<file path="config.mk">
export PLATFORM = ihp-sg13g2
export DESIGN_NAME = alu_seq_ctrl
export DESIGN_NICKNAME = d
export VERILOG_FILES = /design/src/rtl/alu_seq_pkg.sv /design/src/rtl/alu_seq_regfile.sv /design/src/rtl/alu_seq_ctrl.sv
export SDC_FILE = /design/constraint.sdc
export NUM_CORES = 1
export LEC_CHECK = 0
export BUFFER_PORTS_ARGS = -buffer_cell sg13g2_buf_4
export CAP_MARGIN = 25
export CORE_ASPECT_RATIO = 1.2
export CORE_MARGIN = 30
export CORE_UTILIZATION = 45
export DETAILED_ROUTE_END_ITERATION = 16
export GPL_ROUTABILITY_DRIVEN = 0
export SKIP_CTS_REPAIR_TIMING = 1
export SLEW_MARGIN = 20
export SYNTH_ARGS = -nofsm -noshare
export SYNTH_HDL_FRONTEND = slang
export SYNTH_SLANG_ARGS = --single-unit
</file>
<file path="constraint.sdc">
create_clock -name clk -period 7.4 [get_ports clk]
set_input_delay 0.74 -clock clk [delete_from_list [all_inputs] [get_ports clk]]
set_output_delay 0.74 -clock clk [all_outputs]
set_load 0.05 [all_outputs]
</file>
<file path="src/rtl/alu_seq_pkg.sv">
// Shared definitions for the ALU sequencer: opcodes, FSM encoding, flag bit
// positions and register-file geometry.
package alu_seq_pkg;

   localparam int RegDepth = 8;
   localparam int RegWidth = 32;
   localparam int RegAddrW = 3;
   localparam int FlagW    = 4;

   localparam int FlagV = 3;
   localparam int FlagC = 2;
   localparam int FlagZ = 1;
   localparam int FlagN = 0;

   localparam logic [3:0] OP_ADD = 4'h0;
   localparam logic [3:0] OP_SUB = 4'h1;
   localparam logic [3:0] OP_AND = 4'h2;
   localparam logic [3:0] OP_ORR = 4'h3;
   localparam logic [3:0] OP_XOR = 4'h4;
   localparam logic [3:0] OP_ADC = 4'h5;
   localparam logic [3:0] OP_SBC = 4'h6;
   localparam logic [3:0] OP_MOV = 4'h7;
   localparam logic [3:0] OP_SHL = 4'h8;
   localparam logic [3:0] OP_SHR = 4'h9;

   typedef enum logic [1:0] {
      StIdle  = 2'd0,
      StIssue = 2'd1,
      StResp  = 2'd2
   } seqStateE;

   function automatic logic isValidOp(input logic [3:0] op);
      return (op <= OP_SHR);
   endfunction

endpackage

</file>
<file path="src/rtl/alu_seq_regfile.sv">
// 8x32 register file: two async read ports, R0 hardwired to zero, and a write
// path where the ALU writeback beats a same-address host write.
module alu_seq_regfile
   import alu_seq_pkg::*;
(
   input  logic                clk,
   input  logic                rst,
   input  logic [RegAddrW-1:0] raddrA_i,
   output logic [RegWidth-1:0] rdataA_o,
   input  logic [RegAddrW-1:0] raddrB_i,
   output logic [RegWidth-1:0] rdataB_o,
   input  logic                wbEn_i,
   input  logic [RegAddrW-1:0] wbAddr_i,
   input  logic [RegWidth-1:0] wbData_i,
   input  logic                hostEn_i,
   input  logic [RegAddrW-1:0] hostAddr_i,
   input  logic [RegWidth-1:0] hostData_i
);

   logic [RegWidth-1:0] mem_q [1:RegDepth-1];

   assign rdataA_o = (raddrA_i == '0) ? '0 : mem_q[raddrA_i];
   assign rdataB_o = (raddrB_i == '0) ? '0 : mem_q[raddrB_i];

   // Writeback and host write land in the same cycle when they target
   // different entries; on a clash the writeback wins.
   always_ff @(posedge clk or posedge rst) begin
      if (rst) begin
         for (int i = 1; i < RegDepth; i++) begin
            mem_q[i] <= '0;
         end
      end else begin
         for (int i = 1; i < RegDepth; i++) begin
            if (wbEn_i && (wbAddr_i == RegAddrW'(i))) begin
               mem_q[i] <= wbData_i;
            end else if (hostEn_i && (hostAddr_i == RegAddrW'(i))) begin
               mem_q[i] <= hostData_i;
            end
         end
      end
   end

endmodule

</file>
<file path="src/rtl/alu_seq_ctrl.sv">
// Sequencer that feeds an external combinational ALU from a register file.
// Define ALU_SEQ_OPCOUNT_EN to build the saturating completed-op counter.
module alu_seq_ctrl
   import alu_seq_pkg::*;
(
   input  logic                clk,
   input  logic                rst,
   input  logic                ReqValid,
   output logic                ReqReady,
   input  logic [3:0]          ReqOp,
   input  logic [RegAddrW-1:0] ReqRd,
   input  logic [RegAddrW-1:0] ReqRa,
   input  logic [RegAddrW-1:0] ReqRb,
   input  logic                ReqUseFlag,
   output logic [RegWidth-1:0] ALUA,
   output logic [RegWidth-1:0] ALUB,
   output logic [3:0]          ALUControl,
   output logic                ALUFlagIn,
   input  logic [RegWidth-1:0] ALUResult,
   input  logic [FlagW-1:0]    ALUFlags,
   output logic                RspValid,
   input  logic                RspReady,
   output logic [RegWidth-1:0] RspData,
   output logic [FlagW-1:0]    RspFlags,
   output logic                RspErr,
   input  logic                WrEn,
   input  logic [RegAddrW-1:0] WrAddr,
   input  logic [RegWidth-1:0] WrData,
   output logic [15:0]         OpCount
);

   seqStateE            state_q;
   logic [RegAddrW-1:0] rd_q;
   logic [RegWidth-1:0] aluA_q, aluB_q, rspData_q;
   logic [RegWidth-1:0] rdDataA, rdDataB;
   logic [3:0]          aluCtl_q;
   logic [FlagW-1:0]    flag_q, rspFlags_q;
   logic                aluFlagIn_q, rspErr_q, rspValid_q;
   logic                wbEn;

   assign wbEn = (state_q == StIssue) && isValidOp(aluCtl_q);

   alu_seq_regfile uRegfile (
      .clk        (clk),
      .rst        (rst),
      .raddrA_i   (ReqRa),
      .rdataA_o   (rdDataA),
      .raddrB_i   (ReqRb),
      .rdataB_o   (rdDataB),
      .wbEn_i     (wbEn),
      .wbAddr_i   (rd_q),
      .wbData_i   (ALUResult),
      .hostEn_i   (WrEn),
      .hostAddr_i (WrAddr),
      .hostData_i (WrData)
   );

   // The ALU operand registers double as the accept-time latches, so they
   // only change on accept and hold their value through RESP and IDLE.
   always_ff @(posedge clk or posedge rst) begin
      if (rst) begin
         state_q     <= StIdle;
         rd_q        <= '0;
         aluA_q      <= '0;
         aluB_q      <= '0;
         aluCtl_q    <= '0;
         aluFlagIn_q <= 1'b0;
         flag_q      <= '0;
         rspData_q   <= '0;
         rspFlags_q  <= '0;
         rspErr_q    <= 1'b0;
         rspValid_q  <= 1'b0;
      end else begin
         case (state_q)
            StIdle: begin
               if (ReqValid) begin
                  rd_q        <= ReqRd;
                  aluCtl_q    <= ReqOp;
                  aluA_q      <= rdDataA;
                  aluB_q      <= rdDataB;
                  aluFlagIn_q <= ReqUseFlag ? flag_q[FlagC] : 1'b0;
                  state_q     <= StIssue;
               end
            end
            StIssue: begin
               if (isValidOp(aluCtl_q)) begin
                  rspData_q  <= ALUResult;
                  rspFlags_q <= ALUFlags;
                  flag_q     <= ALUFlags;
                  rspErr_q   <= 1'b0;
               end else begin
                  rspData_q  <= '0;
                  rspFlags_q <= flag_q;
                  rspErr_q   <= 1'b1;
               end
               rspValid_q <= 1'b1;
               state_q    <= StResp;
            end
            StResp: begin
               if (RspReady) begin
                  rspValid_q <= 1'b0;
                  state_q    <= StIdle;
               end
            end
            default: state_q <= StIdle;
         endcase
      end
   end

`ifdef ALU_SEQ_OPCOUNT_EN
   logic [15:0] opCount_q;

   // Counts only successful completions and sticks at all-ones.
   always_ff @(posedge clk or posedge rst) begin
      if (rst) begin
         opCount_q <= '0;
      end else if ((state_q == StResp) && RspReady && !rspErr_q
                   && (opCount_q != 16'hFFFF)) begin
         opCount_q <= opCount_q + 16'd1;
      end
   end

   assign OpCount = opCount_q;
`else
   assign OpCount = '0;
`endif

   assign ReqReady   = (state_q == StIdle);
   assign ALUA       = aluA_q;
   assign ALUB       = aluB_q;
   assign ALUControl = aluCtl_q;
   assign ALUFlagIn  = aluFlagIn_q;
   assign RspValid   = rspValid_q;
   assign RspData    = rspData_q;
   assign RspFlags   = rspFlags_q;
   assign RspErr     = rspErr_q;

endmodule
</file>
Word level (Yosys, flattened, before mapping)
Cells that the tools add are included.
Word-level totals
  flip-flop bits (word level): 336
  input bits: 90
  output and inout bits: 124
Cells by class
  order comparisons: 3
  eq/ne operators: 18
  muxes and demuxes: 31
  bitwise operators: 2
  reductions and logical operators: 30
Operators by type and width (number)
  $mux 32: 21
  $bmux 32 s3: 2
  $eq 3x3->1 const B: 8
  $reduce_bool 2->1: 8
  $logic_and 1x1->1: 15
  $eq 3x2->1 const B: 4
  $ge 4x4->1 const B: 2
  $not 3->4: 2
  $reduce_and 2->1: 4
  $eq 3x1->1 const B: 2
  $logic_not 3->1: 2
  $pmux 2 s3: 1
  $le 4x4->1 const B: 1
  $mux 2: 2
  $mux 4: 1
  $ne 2x2->1 const B: 2
  $mux 1: 3
  $eq 2x1->1 const B: 1
  $eq 2x2->1 const B: 1
  $logic_not 2->1: 1
  $pmux 1 s2: 1

Depth between registers and ports, before layout
Gate-level depths: netlist of the first run.
  depth in word-level cells: 5
  depth in mapped cells: 9
  gate-level depth less buffers: 5

Hierarchy
Synthesis of the first run repeated with hierarchy kept, for this count alone.
Second synthesis, totals
  cells, all modules: 1601
  area total of the unflattened synthesis: 35116.8 um^2
Modules (own cells, without submodules)
  alu_seq_regfile: instances 1, cells an instance 1267, area each 27057.2 um^2, sequential area each 10973.5 um^2
  alu_seq_ctrl: instances 1, cells an instance 334, area each 8059.6 um^2, sequential area each 5486.7 um^2

Worst setup path after synthesis of the first run
OpenSTA, ideal clock, no wires.
  path type: input -> register
  start point: in ReqRb[0]
  end point: reg aluB_q[10] (netlist: ALUB[10])
  setup time: 0.123 ns
  arrival time: 1.501 ns
  required time: 7.277 ns
  slack: 5.776 ns
  stages: 7
  buffers on the path: 3
  cells stage by stage: buf_2 buf_4 buf_2 mux2_1 a22oi_1 nand3_1 mux2_1
On the way
  longest elaborated chain between the ends: 5
RTL lines
  start: declaration: line alu_seq_ctrl.sv:13  | input logic [RegAddrW-1:0] ReqRb,
  $not 3->4 (implied by the code): line alu_seq_regfile.sv:23  | assign rdataB_o = (raddrB_i == '0) ? '0 : mem_q[raddrB_i];
  $bmux 32 s3: line alu_seq_regfile.sv:23
  $mux 32 (implied by the code) (2 in a row): line alu_seq_regfile.sv:23
  $mux 32 *: line alu_seq_regfile.sv:23
  end signal: assignment: line alu_seq_ctrl.sv:80  | aluB_q <= rdDataB;
  end: declaration: line alu_seq_ctrl.sv:34  | logic [RegWidth-1:0] aluA_q, aluB_q, rspData_q;
Every way passes the cells marked *; elsewhere a longest branch is shown, timed or not. The select of a mux whose other input is x is not followed.
A chain may end at the register's enable or synchronous reset.

==> flow_metrics.env, run 1 <==
export IMPL_placed_cells=1894
export IMPL_vias=14150
export IMPL_peakVddDrop_mv=2.242
export IMPL_period_share_pct=35.02
export IMPL_die_w_um=316.4
export IMPL_initial_core_util_pct=45.31
export IMPL_antenna_found_initial=0
export IMPL_final_common_cell="mux2_1"
export IMPL_crit_slowest_cell="buf_1"
export IMPL_crit_path_end_kind="asynchronous set/reset pin"
export IMPL_clock_fmax_mhz=385.9
export IMPL_p_leak_nw=2715
export IMPL_synth_cell_types=26
export IMPL_wirelength_um=87060
export IMPL_fin_hold_ws_ns=0.2951
export IMPL_worstHoldPathType="reg2reg"
export IMPL_via_per_inst=7.253
export IMPL_yosysWarnings=1
export IMPL_grt_first_pass_wirelength_um=126100
export IMPL_power_density_nw_per_um2=207.1
export IMPL_rrSetupSlack_ns=4.84
export IMPL_cts_sinks=336
export IMPL_fin_area_um2=39990
export IMPL_rr_endpoint="uRegfile.mem_q[133]"
export IMPL_crit_path_max_incr_delay_ns=0.26
export IMPL_clock_root_buffer="buf_16"
export IMPL_route_metal3_wl_um=43730
export IMPL_routedLengthmetal2_um=41090
export IMPL_power_frac_seq_pct=49.8
export IMPL_wl_metal4_um=2181
export IMPL_final_nets=2037
export IMPL_std_cell_rows=81
export IMPL_ys_ff_latch=336
export IMPL_setup_slack_ns=4.808
export IMPL_finalSetupViolCount=0
export IMPL_stdcell_count=1951
export IMPL_clockBufferDepth=3
export IMPL_finalCriticalPeriod_ns=2.592
export IMPL_io_buffer_count=197
export IMPL_final_util_pct=51.05
export IMPL_htreeDepth=3
export IMPL_drt_iter0_drc=662
export IMPL_die_height_um=367.7
export IMPL_power_mw=8.281
export IMPL_grt_overflow_total=0
export IMPL_worstSetupPathType="in2async"
export IMPL_die_area_um2=116300
export IMPL_first_pass_iters=5
export IMPL_combPwrFrac_pct=29.6
export IMPL_drive_gt1_share_pct=13.12
export IMPL_crit_cells=10
export IMPL_crit_start="rst"
export IMPL_taps=0
export IMPL_ant_nets=0
export IMPL_drv_fanout=0
export IMPL_cts_tree="built"
export IMPL_path_cells="buf_4 > inv_1 > buf_1 > buf_1 > buf_1 > buf_1 > buf_1 > buf_1 > buf_1 > buf_1"
export IMPL_wire_per_inst_um=44.62
export IMPL_final_cell_mix="675 x mux2_1, 336 x dfrbpq_1, 224 x buf_1"
export IMPL_hpwlAfterDp_um=65380
export IMPL_fillCellCount=4179
export IMPL_area_growth_pct=12.65
export IMPL_cp_common_cell="buf_1"
export IMPL_grt_max_degree=9
export IMPL_outcome="finished, final reports clean"
export IMPL_p_int_mw=6.073
export IMPL_syn_area_um2=35500
export IMPL_multiInputGateArea_um2=15930
export IMPL_ios=214
export IMPL_first_global_vias=15100
export IMPL_syn_inst=1687
export IMPL_drc=0
export IMPL_switching_share_pct=26.63
export IMPL_rr_worst_depth=7
export IMPL_drv_cap=0
export IMPL_coreArea_um2=78330
export IMPL_tightest_slew_ns=0.9165
export IMPL_placed_area_um2=37400
export IMPL_hold_viol_final=0
export IMPL_slew_headroom_pct=63.45
export IMPL_crit_buf_inv=10
export IMPL_cp_max_fo=8
export IMPL_r2r_start="state_q[1]"
export IMPL_regArea_um2=16460
export IMPL_n_antenna_cell=0
export IMPL_p_clk_share_pct=20.6
export IMPL_crit_required_ns=7.50
export IMPL_clk_pin_slew_ns=0.03
export IMPL_setup_tns_ns=0
export IMPL_crit_family="buffers and inverters"
export IMPL_clk_latency_ns=0.29
export IMPL_startpoint_type="primary input"
export IMPL_synth_seq_area_share_pct=46.38
export IMPL_rsz0062_at_grt="no"
export IMPL_pre_cts_ws_ns=4.468
export IMPL_finalMaxSlewViolations=0
export IMPL_power_switching_mw=2.205
export IMPL_crit_arrival_ns=2.70
export IMPL_cp_endpoint="ALUB[4]"
export IMPL_grt_use_total_pct=9.575
export IMPL_avgSynthCellArea_um2=21.04
export IMPL_cts_buffers=51
export IMPL_skew_ns=0.007646
## worst min-delay path by stage
stage / from / end / slack (ns) / cells past startpoint
2_1_floorplan: state_q[0] / RspValid / 0.28 / 2
3_3_place_gp: RspErr / RspErr / 0.28 / 2
3_5_place_dp: RspErr / RspErr / 0.29 / 2
4_1_cts: RspErr / RspErr / 0.30 / 2
5_1_grt: RspErr / RspErr / 0.32 / 2
6_report: RspErr / RspErr / 0.30 / 2
## layout make-up
class,instances,share of cell area [%]
clock buffers,57,6.466
inverters,75,1.021
repair buffers,421,11.22
tie cells,16,0.2904
multi-input cells,1046,39.84
flip-flops and latches,336,41.17
## Yosys cell counts
| master | count | area share (%) |
|---|---|---|
| tielo | 1 | 0.020 |
| nand2_2 | 1 | 0.031 |
| buf_1 | 138 | 2.8 |
| or2_1 | 1 | 0.026 |
| mux2_1 | 675 | 35 |
| a21oi_1 | 38 | 0.97 |
| or3_1 | 1 | 0.036 |
| nor2b_1 | 3 | 0.077 |
| nand3_1 | 34 | 0.87 |
| a21o_1 | 1 | 0.036 |
| and2_1 | 5 | 0.13 |
| buf_16 | 21 | 2.7 |
| a22oi_1 | 95 | 2.9 |
| buf_4 | 13 | 0.53 |
| nor2_1 | 38 | 0.78 |
| mux4_1 | 1 | 0.11 |
| dfrbpq_1 | 336 | 46 |
| nand4_1 | 38 | 1.2 |
| nand2b_1 | 6 | 0.15 |
| nor2b_2 | 1 | 0.036 |
| o21ai_1 | 37 | 0.95 |
| buf_2 | 55 | 1.4 |
| nand2_1 | 39 | 0.80 |
| buf_8 | 2 | 0.13 |
| inv_1 | 75 | 1.2 |
| a221oi_1 | 32 | 1.3 |
## registers in the layout, indices dropped and copies added (netlist names), 2 cells and up
register / flops
ALUA: 32
ALUB: 32
ALUControl: 4
RspData: 32
RspFlags: 4
rd_q: 3
state_q: 2
uRegfile.mem_q: 224
## power by group through the flow
stage          clock network [mW]  logic [mW]  registers (mW)
6_report                     1.70        2.45            4.13
4_1_cts                      1.70        2.47            4.12
3_5_place_dp                    0        2.45            4.13
5_1_grt                      1.77        2.63            4.20
2_1_floorplan                   0        1.45            4.42
3_3_place_gp                    0        2.41            4.13
## logic make-up (layout without fill, tap and decap cells)
logic type	Yosys count	count (layout)	share of synthesized area [%]
AO/OA/AOI/OAI	203	203	6.165
buffers and inverters	304	553	8.727
flip-flops	336	336	46.38
multiplexers	676	676	34.61
other	1	16	0.02045
AND/OR/NAND/NOR	167	167	4.095
## tightest hold or removal path: cells and delay by family, from the launching register on
family / cells / cell delay [ns]
DFF: 1 / 0.17
buffers and inverters: 1 / 0.03
AOI/OAI and AO/OA: 1 / 0.05
## metal layers
layer / track usage, % / vias to the layer above / share of wire, %
Metal5: 0 / - / 0.065
Metal4: 0.2386 / 10 / 2.5
Metal3: 17.16 / 327 / 50
Metal2: 21.21 / 6992 / 47
Metal1: - / 6821 / -
Note: power is estimated with default switching activity, not from simulation.
==> inputs of run 2 (changes only) <==
--- a/config.mk
+++ b/config.mk
@@ -5,6 +5,7 @@
 export SDC_FILE = /design/constraint.sdc
 export NUM_CORES = 1
 export LEC_CHECK = 0
+export ABC_AREA = 1
 export BUFFER_PORTS_ARGS = -buffer_cell sg13g2_buf_4
 export CAP_MARGIN = 25
 export CORE_ASPECT_RATIO = 1.2
==> constraint.sdc (replaced) <==
create_clock -name clk -period 2.4 [get_ports clk]
set_input_delay 0.24 -clock clk [delete_from_list [all_inputs] [get_ports clk]]
set_output_delay 0.24 -clock clk [all_outputs]
set_load 0.05 [all_outputs]
==> run 2 against run 1 <==
Compared with the run above: clock skew is 0.0016 ns higher; utilization is 0.17 points higher; cell count is 86% higher; setup slack worse by 4.4 ns; hold slack worse by 0.16 ns; combinational power grew to 3.2 times the previous value; largest cell class is now multi-input gates; non-clock buffer count is 206 higher; highest routed layer unchanged; largest power group unchanged; sequential share of layout area is 5.8 points lower; synthesized cell count is 93% higher.
==> flow_metrics.env, run 2 <==
export IMPL_power_frac_seq_pct=49.0
export IMPL_antenna_found_initial=0
export IMPL_setup_tns_ns=0
export IMPL_clockBufferDepth=3
export IMPL_wire_per_inst_um=31.77
export IMPL_p_clk_share_pct=20.6
export IMPL_synth_top_area_cell="dfrbpq_1"
export IMPL_period_share_pct=83.81
export IMPL_path_cells="nand2b_2 > nor2_2 > buf_1 > nand3_1 > buf_8 > buf_2 > nand2_2 > nand2_2 > nand2_1"
export IMPL_p_leak_nw=3036
export IMPL_rrSetupSlack_ns=0.39
export IMPL_yosysWarnings=1
export IMPL_drt_iter0_drc=1861
export IMPL_synth_comb_area_leader="simple AND/OR/NAND/NOR gates"
export IMPL_syn_inst=3248
export IMPL_slew_headroom_pct=71.31
export IMPL_crit_family="simple AND/OR/NAND/NOR gates"
export IMPL_pre_cts_ws_ns=0.3966
export IMPL_grt_use_total_pct=11.20
export IMPL_first_global_vias=22680
export IMPL_synth_cell_types=24
export IMPL_peakVddDrop_mv=39.27
export IMPL_netlist_area_leader_share_pct=39.89
export IMPL_final_nets=3722
export IMPL_die_w_um=336.4
export IMPL_power_switching_mw=8.042
export IMPL_n_antenna_cell=0
export IMPL_largest_reg_flops=224
export IMPL_initial_core_util_pct=45.46
export IMPL_clock_fmax_mhz=497.1
export IMPL_cts_sinks=336
export IMPL_synth_simple_area_share_pct=42.31
export IMPL_ys_ff_latch=336
export IMPL_cp_common_cell="nand2_2"
export IMPL_switching_share_pct=31.51
export IMPL_htreeDepth=3
export IMPL_die_height_um=391.7
export IMPL_finalCriticalPeriod_ns=2.012
export IMPL_ant_nets=0
export IMPL_via_per_inst=6.423
export IMPL_clk_latency_ns=0.29
export IMPL_stdcell_count=3636
export IMPL_cts_tree="built"
export IMPL_p_int_mw=17.48
export IMPL_drv_fanout=0
export IMPL_placed_cells=3579
export IMPL_top_register="uRegfile.mem_q"
export IMPL_synth_seq_area_share_pct=39.89
export IMPL_startpoint_type="flip-flop"
export IMPL_cp_max_fo=8
export IMPL_synth_xor_xnor_area_share_pct=0
export IMPL_grt_overflow_total=0
export IMPL_synth_mux_area_share_pct=0.4397
export IMPL_cts_buffers=51
export IMPL_grt_max_degree=9
export IMPL_power_density_nw_per_um2=549.0
export IMPL_combPwrFrac_pct=30.4
export IMPL_skew_ns=0.009264
export IMPL_setup_slack_ns=0.3885
export IMPL_drv_cap=0
export IMPL_placed_area_um2=43900
export IMPL_io_buffer_count=197
export IMPL_wirelength_um=115500
export IMPL_std_cell_rows=87
export IMPL_tightest_slew_ns=0.7194
export IMPL_fin_area_um2=46490
export IMPL_vias=23360
export IMPL_finalMaxSlewViolations=0
export IMPL_taps=0
export IMPL_avgSynthCellArea_um2=12.70
export IMPL_crit_arrival_ns=2.17
export IMPL_crit_path_max_incr_delay_ns=0.61
export IMPL_hold_viol_final=0
export IMPL_yosysMostFrequentCell="nand2_1"
export IMPL_ios=214
export IMPL_first_pass_iters=5
export IMPL_hpwlAfterDp_um=91870
export IMPL_synth_common_cells="1186 x nand2_1, 648 x nand3_1, 336 x dfrbpq_1"
export IMPL_final_util_pct=51.22
export IMPL_finalSetupViolCount=0
export IMPL_outcome="finished, final reports clean"
export IMPL_clk_pin_slew_ns=0.03
export IMPL_clock_root_buffer="buf_16"
export IMPL_area_growth_pct=12.66
export IMPL_crit_buf_inv=3
export IMPL_synth_main_ff_cell="dfrbpq_1"
export IMPL_power_mw=25.52
export IMPL_final_common_cell="nand2_1"
export IMPL_crit_slowest_cell="nand3_1"
export IMPL_crit_required_ns=2.56
export IMPL_die_area_um2=131800
export IMPL_drive_gt1_share_pct=14.74
export IMPL_rsz0062_at_grt="no"
export IMPL_final_cell_mix="1186 x nand2_1, 648 x nand3_1, 382 x buf_1"
export IMPL_fin_hold_ws_ns=0.1339
export IMPL_grt_first_pass_wirelength_um=171500
export IMPL_drc=0
export IMPL_worstHoldPathType="in2reg"
export IMPL_fillCellCount=5372
export IMPL_ys_top_cells_by_area="dfrbpq_1 40%, nand2_1 21%, nand3_1 14%"
export IMPL_syn_area_um2=41260
export IMPL_crit_path_end_kind="flip-flop"
export IMPL_synth_compound_area_share_pct=5.742
export IMPL_coreArea_um2=90770
export IMPL_worstSetupPathType="reg2reg"
## run 2: worst paths after layout
check,start,endpoint,depth (start not counted)
worst max-delay path,state_q[1],uRegfile.mem_q[204],9
worst min-delay path,ReqUseFlag,ALUFlagIn,3
worst max register to register,state_q[1],uRegfile.mem_q[204],9
worst min register to register,RspData[25],RspData[25],2
max in group asynchronous,rst,uRegfile.mem_q[63],5
min in group asynchronous,rst,rd_q[1],2
## run 2: worst min-delay path, cell delays in order
cell and delay, ns:
buf_4 0.06, nand3_1 0.04, o21ai_1 0.04
## run 2: cells by family after synthesis
| family | Yosys count |
|---|---|
| compound gates | 261 |
| buf+inv | 524 |
| flops | 336 |
| mux | 10 |
| other cells | 1 |
| simple gates | 2116 |
## run 2: power groups by stage
stage	Sequential [mW]	Clock (mW)	Combinational [mW]
floorplan	13.4	0	4.03
global placement	12.5	0	7.56
detailed placement	12.6	0	7.71
CTS	12.5	5.26	7.75
global route	12.7	5.46	8.49
finish	12.5	5.26	7.75
## run 2: per-layer routing
| layer | global-route usage (%) | up-vias | wire (µm) |
|---|---|---|---|
| Metal1 | - | 11330 | - |
| Metal4 | 1.031 | 24 | 8749 |
| Metal3 | 17.59 | 1185 | 50890 |
| Metal2 | 27.18 | 10820 | 55750 |
| Metal5 | 0 | - | 137 |
## run 2: layout make-up
class / count / area, µm² / share of cell area, %
tie cells: 16 / 116.1 / 0.2498
clock buffers: 57 / 2586 / 5.561
multi-input cells: 2387 / 20010 / 43.04
inverters: 213 / 1170 / 2.517
flip-flops and latches: 336 / 16460 / 35.41
repair buffers: 627 / 6149 / 13.23
==> inputs of run 3 (changes only) <==
--- a/config.mk
+++ b/config.mk
@@ -13,6 +13,7 @@
 export CORE_UTILIZATION = 45
 export DETAILED_ROUTE_END_ITERATION = 16
 export GPL_ROUTABILITY_DRIVEN = 0
+export PLACE_DENSITY = 0.66
 export SKIP_CTS_REPAIR_TIMING = 1
 export SLEW_MARGIN = 20
 export SYNTH_ARGS = -nofsm -noshare
==> constraint.sdc (replaced) <==
create_clock -name clk -period 1.7 [get_ports clk]
set_input_delay 0.17 -clock clk [delete_from_list [all_inputs] [get_ports clk]]
set_output_delay 0.17 -clock clk [all_outputs]
set_load 0.05 [all_outputs]
==> run 3 against run 2 <==
Compared with the run above: setup slack got worse by 0.24 ns; die area unchanged; power up 42%; routed wire length up 2.3%; clock skew decreased by 0.0035 ns; global-route usage grew 0.27 points; hold slack got worse by 0.074 ns; sequential power rose by 42%; register-to-register slack worse by 0.24 ns; via count grew 1.5%; maximum frequency grew 30%; critical path depth is 1 lower; critical path type unchanged; critical endpoint is now uRegfile.mem_q[215]; largest power group unchanged; highest routed layer unchanged.
==> flow_metrics.env, run 3 (same netlist as run 2, synthesis figures left out) <==
export IMPL_power_switching_mw=11.40
export IMPL_path_cells="nand2b_2 > nor2_2 > nand3_1 > buf_2 > buf_4 > nand2_2 > nand2_2 > nand2_1"
export IMPL_slew_headroom_pct=81.54
export IMPL_outcome="finished, final reports clean"
export IMPL_power_frac_seq_pct=48.8
export IMPL_drv_cap=0
export IMPL_taps=0
export IMPL_worstHoldPathType="in2reg"
export IMPL_p_leak_nw=2998
export IMPL_ios=214
export IMPL_wire_per_inst_um=32.06
export IMPL_area_growth_pct=14.18
export IMPL_cp_max_fo=8
export IMPL_coreArea_um2=90770
export IMPL_via_per_inst=6.434
export IMPL_cts_tree="built"
export IMPL_final_common_cell="nand2_1"
export IMPL_power_mw=36.19
export IMPL_std_cell_rows=87
export IMPL_crit_buf_inv=2
export IMPL_fin_hold_ws_ns=0.06031
export IMPL_finalMaxSlewViolations=0
export IMPL_final_nets=3771
export IMPL_switching_share_pct=31.51
export IMPL_setup_tns_ns=0
export IMPL_hold_start="ReqRd[2]"
export IMPL_final_util_pct=51.91
export IMPL_rr_worst_depth=8
export IMPL_hpwlAfterDp_um=94380
export IMPL_first_pass_iters=5
export IMPL_min_path_cells=3
export IMPL_die_area_um2=131800
export IMPL_power_density_nw_per_um2=768.0
export IMPL_clockBufferDepth=3
export IMPL_crit_slowest_cell="nand3_1"
export IMPL_pre_cts_ws_ns=0.09043
export IMPL_skew_ns=0.005749
export IMPL_p_int_mw=24.78
export IMPL_cp_common_cell="nand2_2"
export IMPL_crit_path_max_incr_delay_ns=0.42
export IMPL_hold_viol_final=0
export IMPL_p_clk_share_pct=20.5
export IMPL_rrSetupSlack_ns=0.15
export IMPL_clk_pin_slew_ns=0.03
export IMPL_htreeDepth=3
export IMPL_crit_family="simple AND/OR/NAND/NOR gates"
export IMPL_antenna_found_initial=0
export IMPL_die_w_um=336.4
export IMPL_wirelength_um=118100
export IMPL_vias=23710
export IMPL_tightest_slew_ns=0.4630
export IMPL_ant_nets=0
export IMPL_first_global_vias=22890
export IMPL_clk_latency_ns=0.29
export IMPL_largest_reg_flops=224
export IMPL_worstSetupPathType="reg2reg"
export IMPL_cts_buffers=51
export IMPL_final_cell_mix="1186 x nand2_1, 648 x nand3_1, 397 x buf_1"
export IMPL_drive_gt1_share_pct=15.47
export IMPL_setup_slack_ns=0.1489
export IMPL_rsz0062_at_grt="no"
export IMPL_rr_endpoint="uRegfile.mem_q[215]"
export IMPL_top_register="uRegfile.mem_q"
export IMPL_drv_fanout=0
export IMPL_grt_max_degree=9
export IMPL_peakVddDrop_mv=28.76
export IMPL_crit_arrival_ns=1.72
export IMPL_r2r_start="state_q[1]"
export IMPL_crit_required_ns=1.87
export IMPL_drc=0
export IMPL_grt_use_total_pct=11.48
export IMPL_clock_fmax_mhz=644.7
export IMPL_combPwrFrac_pct=30.7
export IMPL_cts_sinks=336
export IMPL_finalCriticalPeriod_ns=1.551
export IMPL_die_height_um=391.7
export IMPL_io_buffer_count=197
export IMPL_n_antenna_cell=0
export IMPL_period_share_pct=91.24
export IMPL_clock_root_buffer="buf_16"
export IMPL_grt_overflow_total=0
export IMPL_finalSetupViolCount=0
export IMPL_startpoint_type="flip-flop"
export IMPL_drt_iter0_drc=2015
export IMPL_grt_first_pass_wirelength_um=174700
export IMPL_min_to="rd_q[2]"
export IMPL_crit_path_end_kind="flip-flop"
export IMPL_initial_core_util_pct=45.46
run 3: tightest hold or removal path: stages:
cell,delay (ns)
buf_4,0.06
nor2_1,0.06
a21oi_1,0.03
run 3: final cells by class:
cell class | instances | area (µm²)
flip-flops and latches | 336 | 16460
clock buffers | 57 | 2586
multi-input cells | 2387 | 20010
inverters | 213 | 1179
fillers | 5390 | 43650
tie cells | 16 | 116.1
repair buffers | 676 | 6768
run 3: worst max path at each step:
| stage | from | to | slack [ns] | cells after the start |
|---|---|---|---|---|
| floorplan | state_q[0] | ALUControl[1] | 0.49 | 5 |
| global placement | WrAddr[2] | uRegfile.mem_q[77] | 0.19 | 7 |
| detailed placement | WrAddr[2] | uRegfile.mem_q[65] | 0.09 | 8 |
| CTS | state_q[1] | RspData[10] | 0.12 | 6 |
| global route | state_q[1] | uRegfile.mem_q[200] | 0.07 | 7 |
| finish | state_q[1] | uRegfile.mem_q[215] | 0.15 | 8 |
run 3: power by group through the flow:
stage	clock network [mW]	registers (mW)	logic, mW
after floorplan	0	18.9	5.68
after global placement	0	17.7	10.8
after detailed placement	0	17.7	11.0
after CTS	7.43	17.7	11.1
after global routing	7.70	18.0	12.2
final	7.43	17.7	11.1
run 3: per-layer routing:
metal   vias to the layer above  track usage, %  wire length (µm)
Metal3                     1271           17.74             51230
Metal2                    10970           27.94             56740
Metal1                    11460               -                 -
Metal5                        -               0               106
Metal4                       14           1.285             10060
run 3: metrics by stage:
| stage | instance area, µm² | std cells |
|---|---|---|
| global placement | 44510 | 3627 |
| detailed placement | 44510 | 3627 |
| global route | 47120 | 3685 |
| CTS | 47100 | 3684 |
| finish | 47120 | 3685 |
| floorplan | 41390 | 3263 |
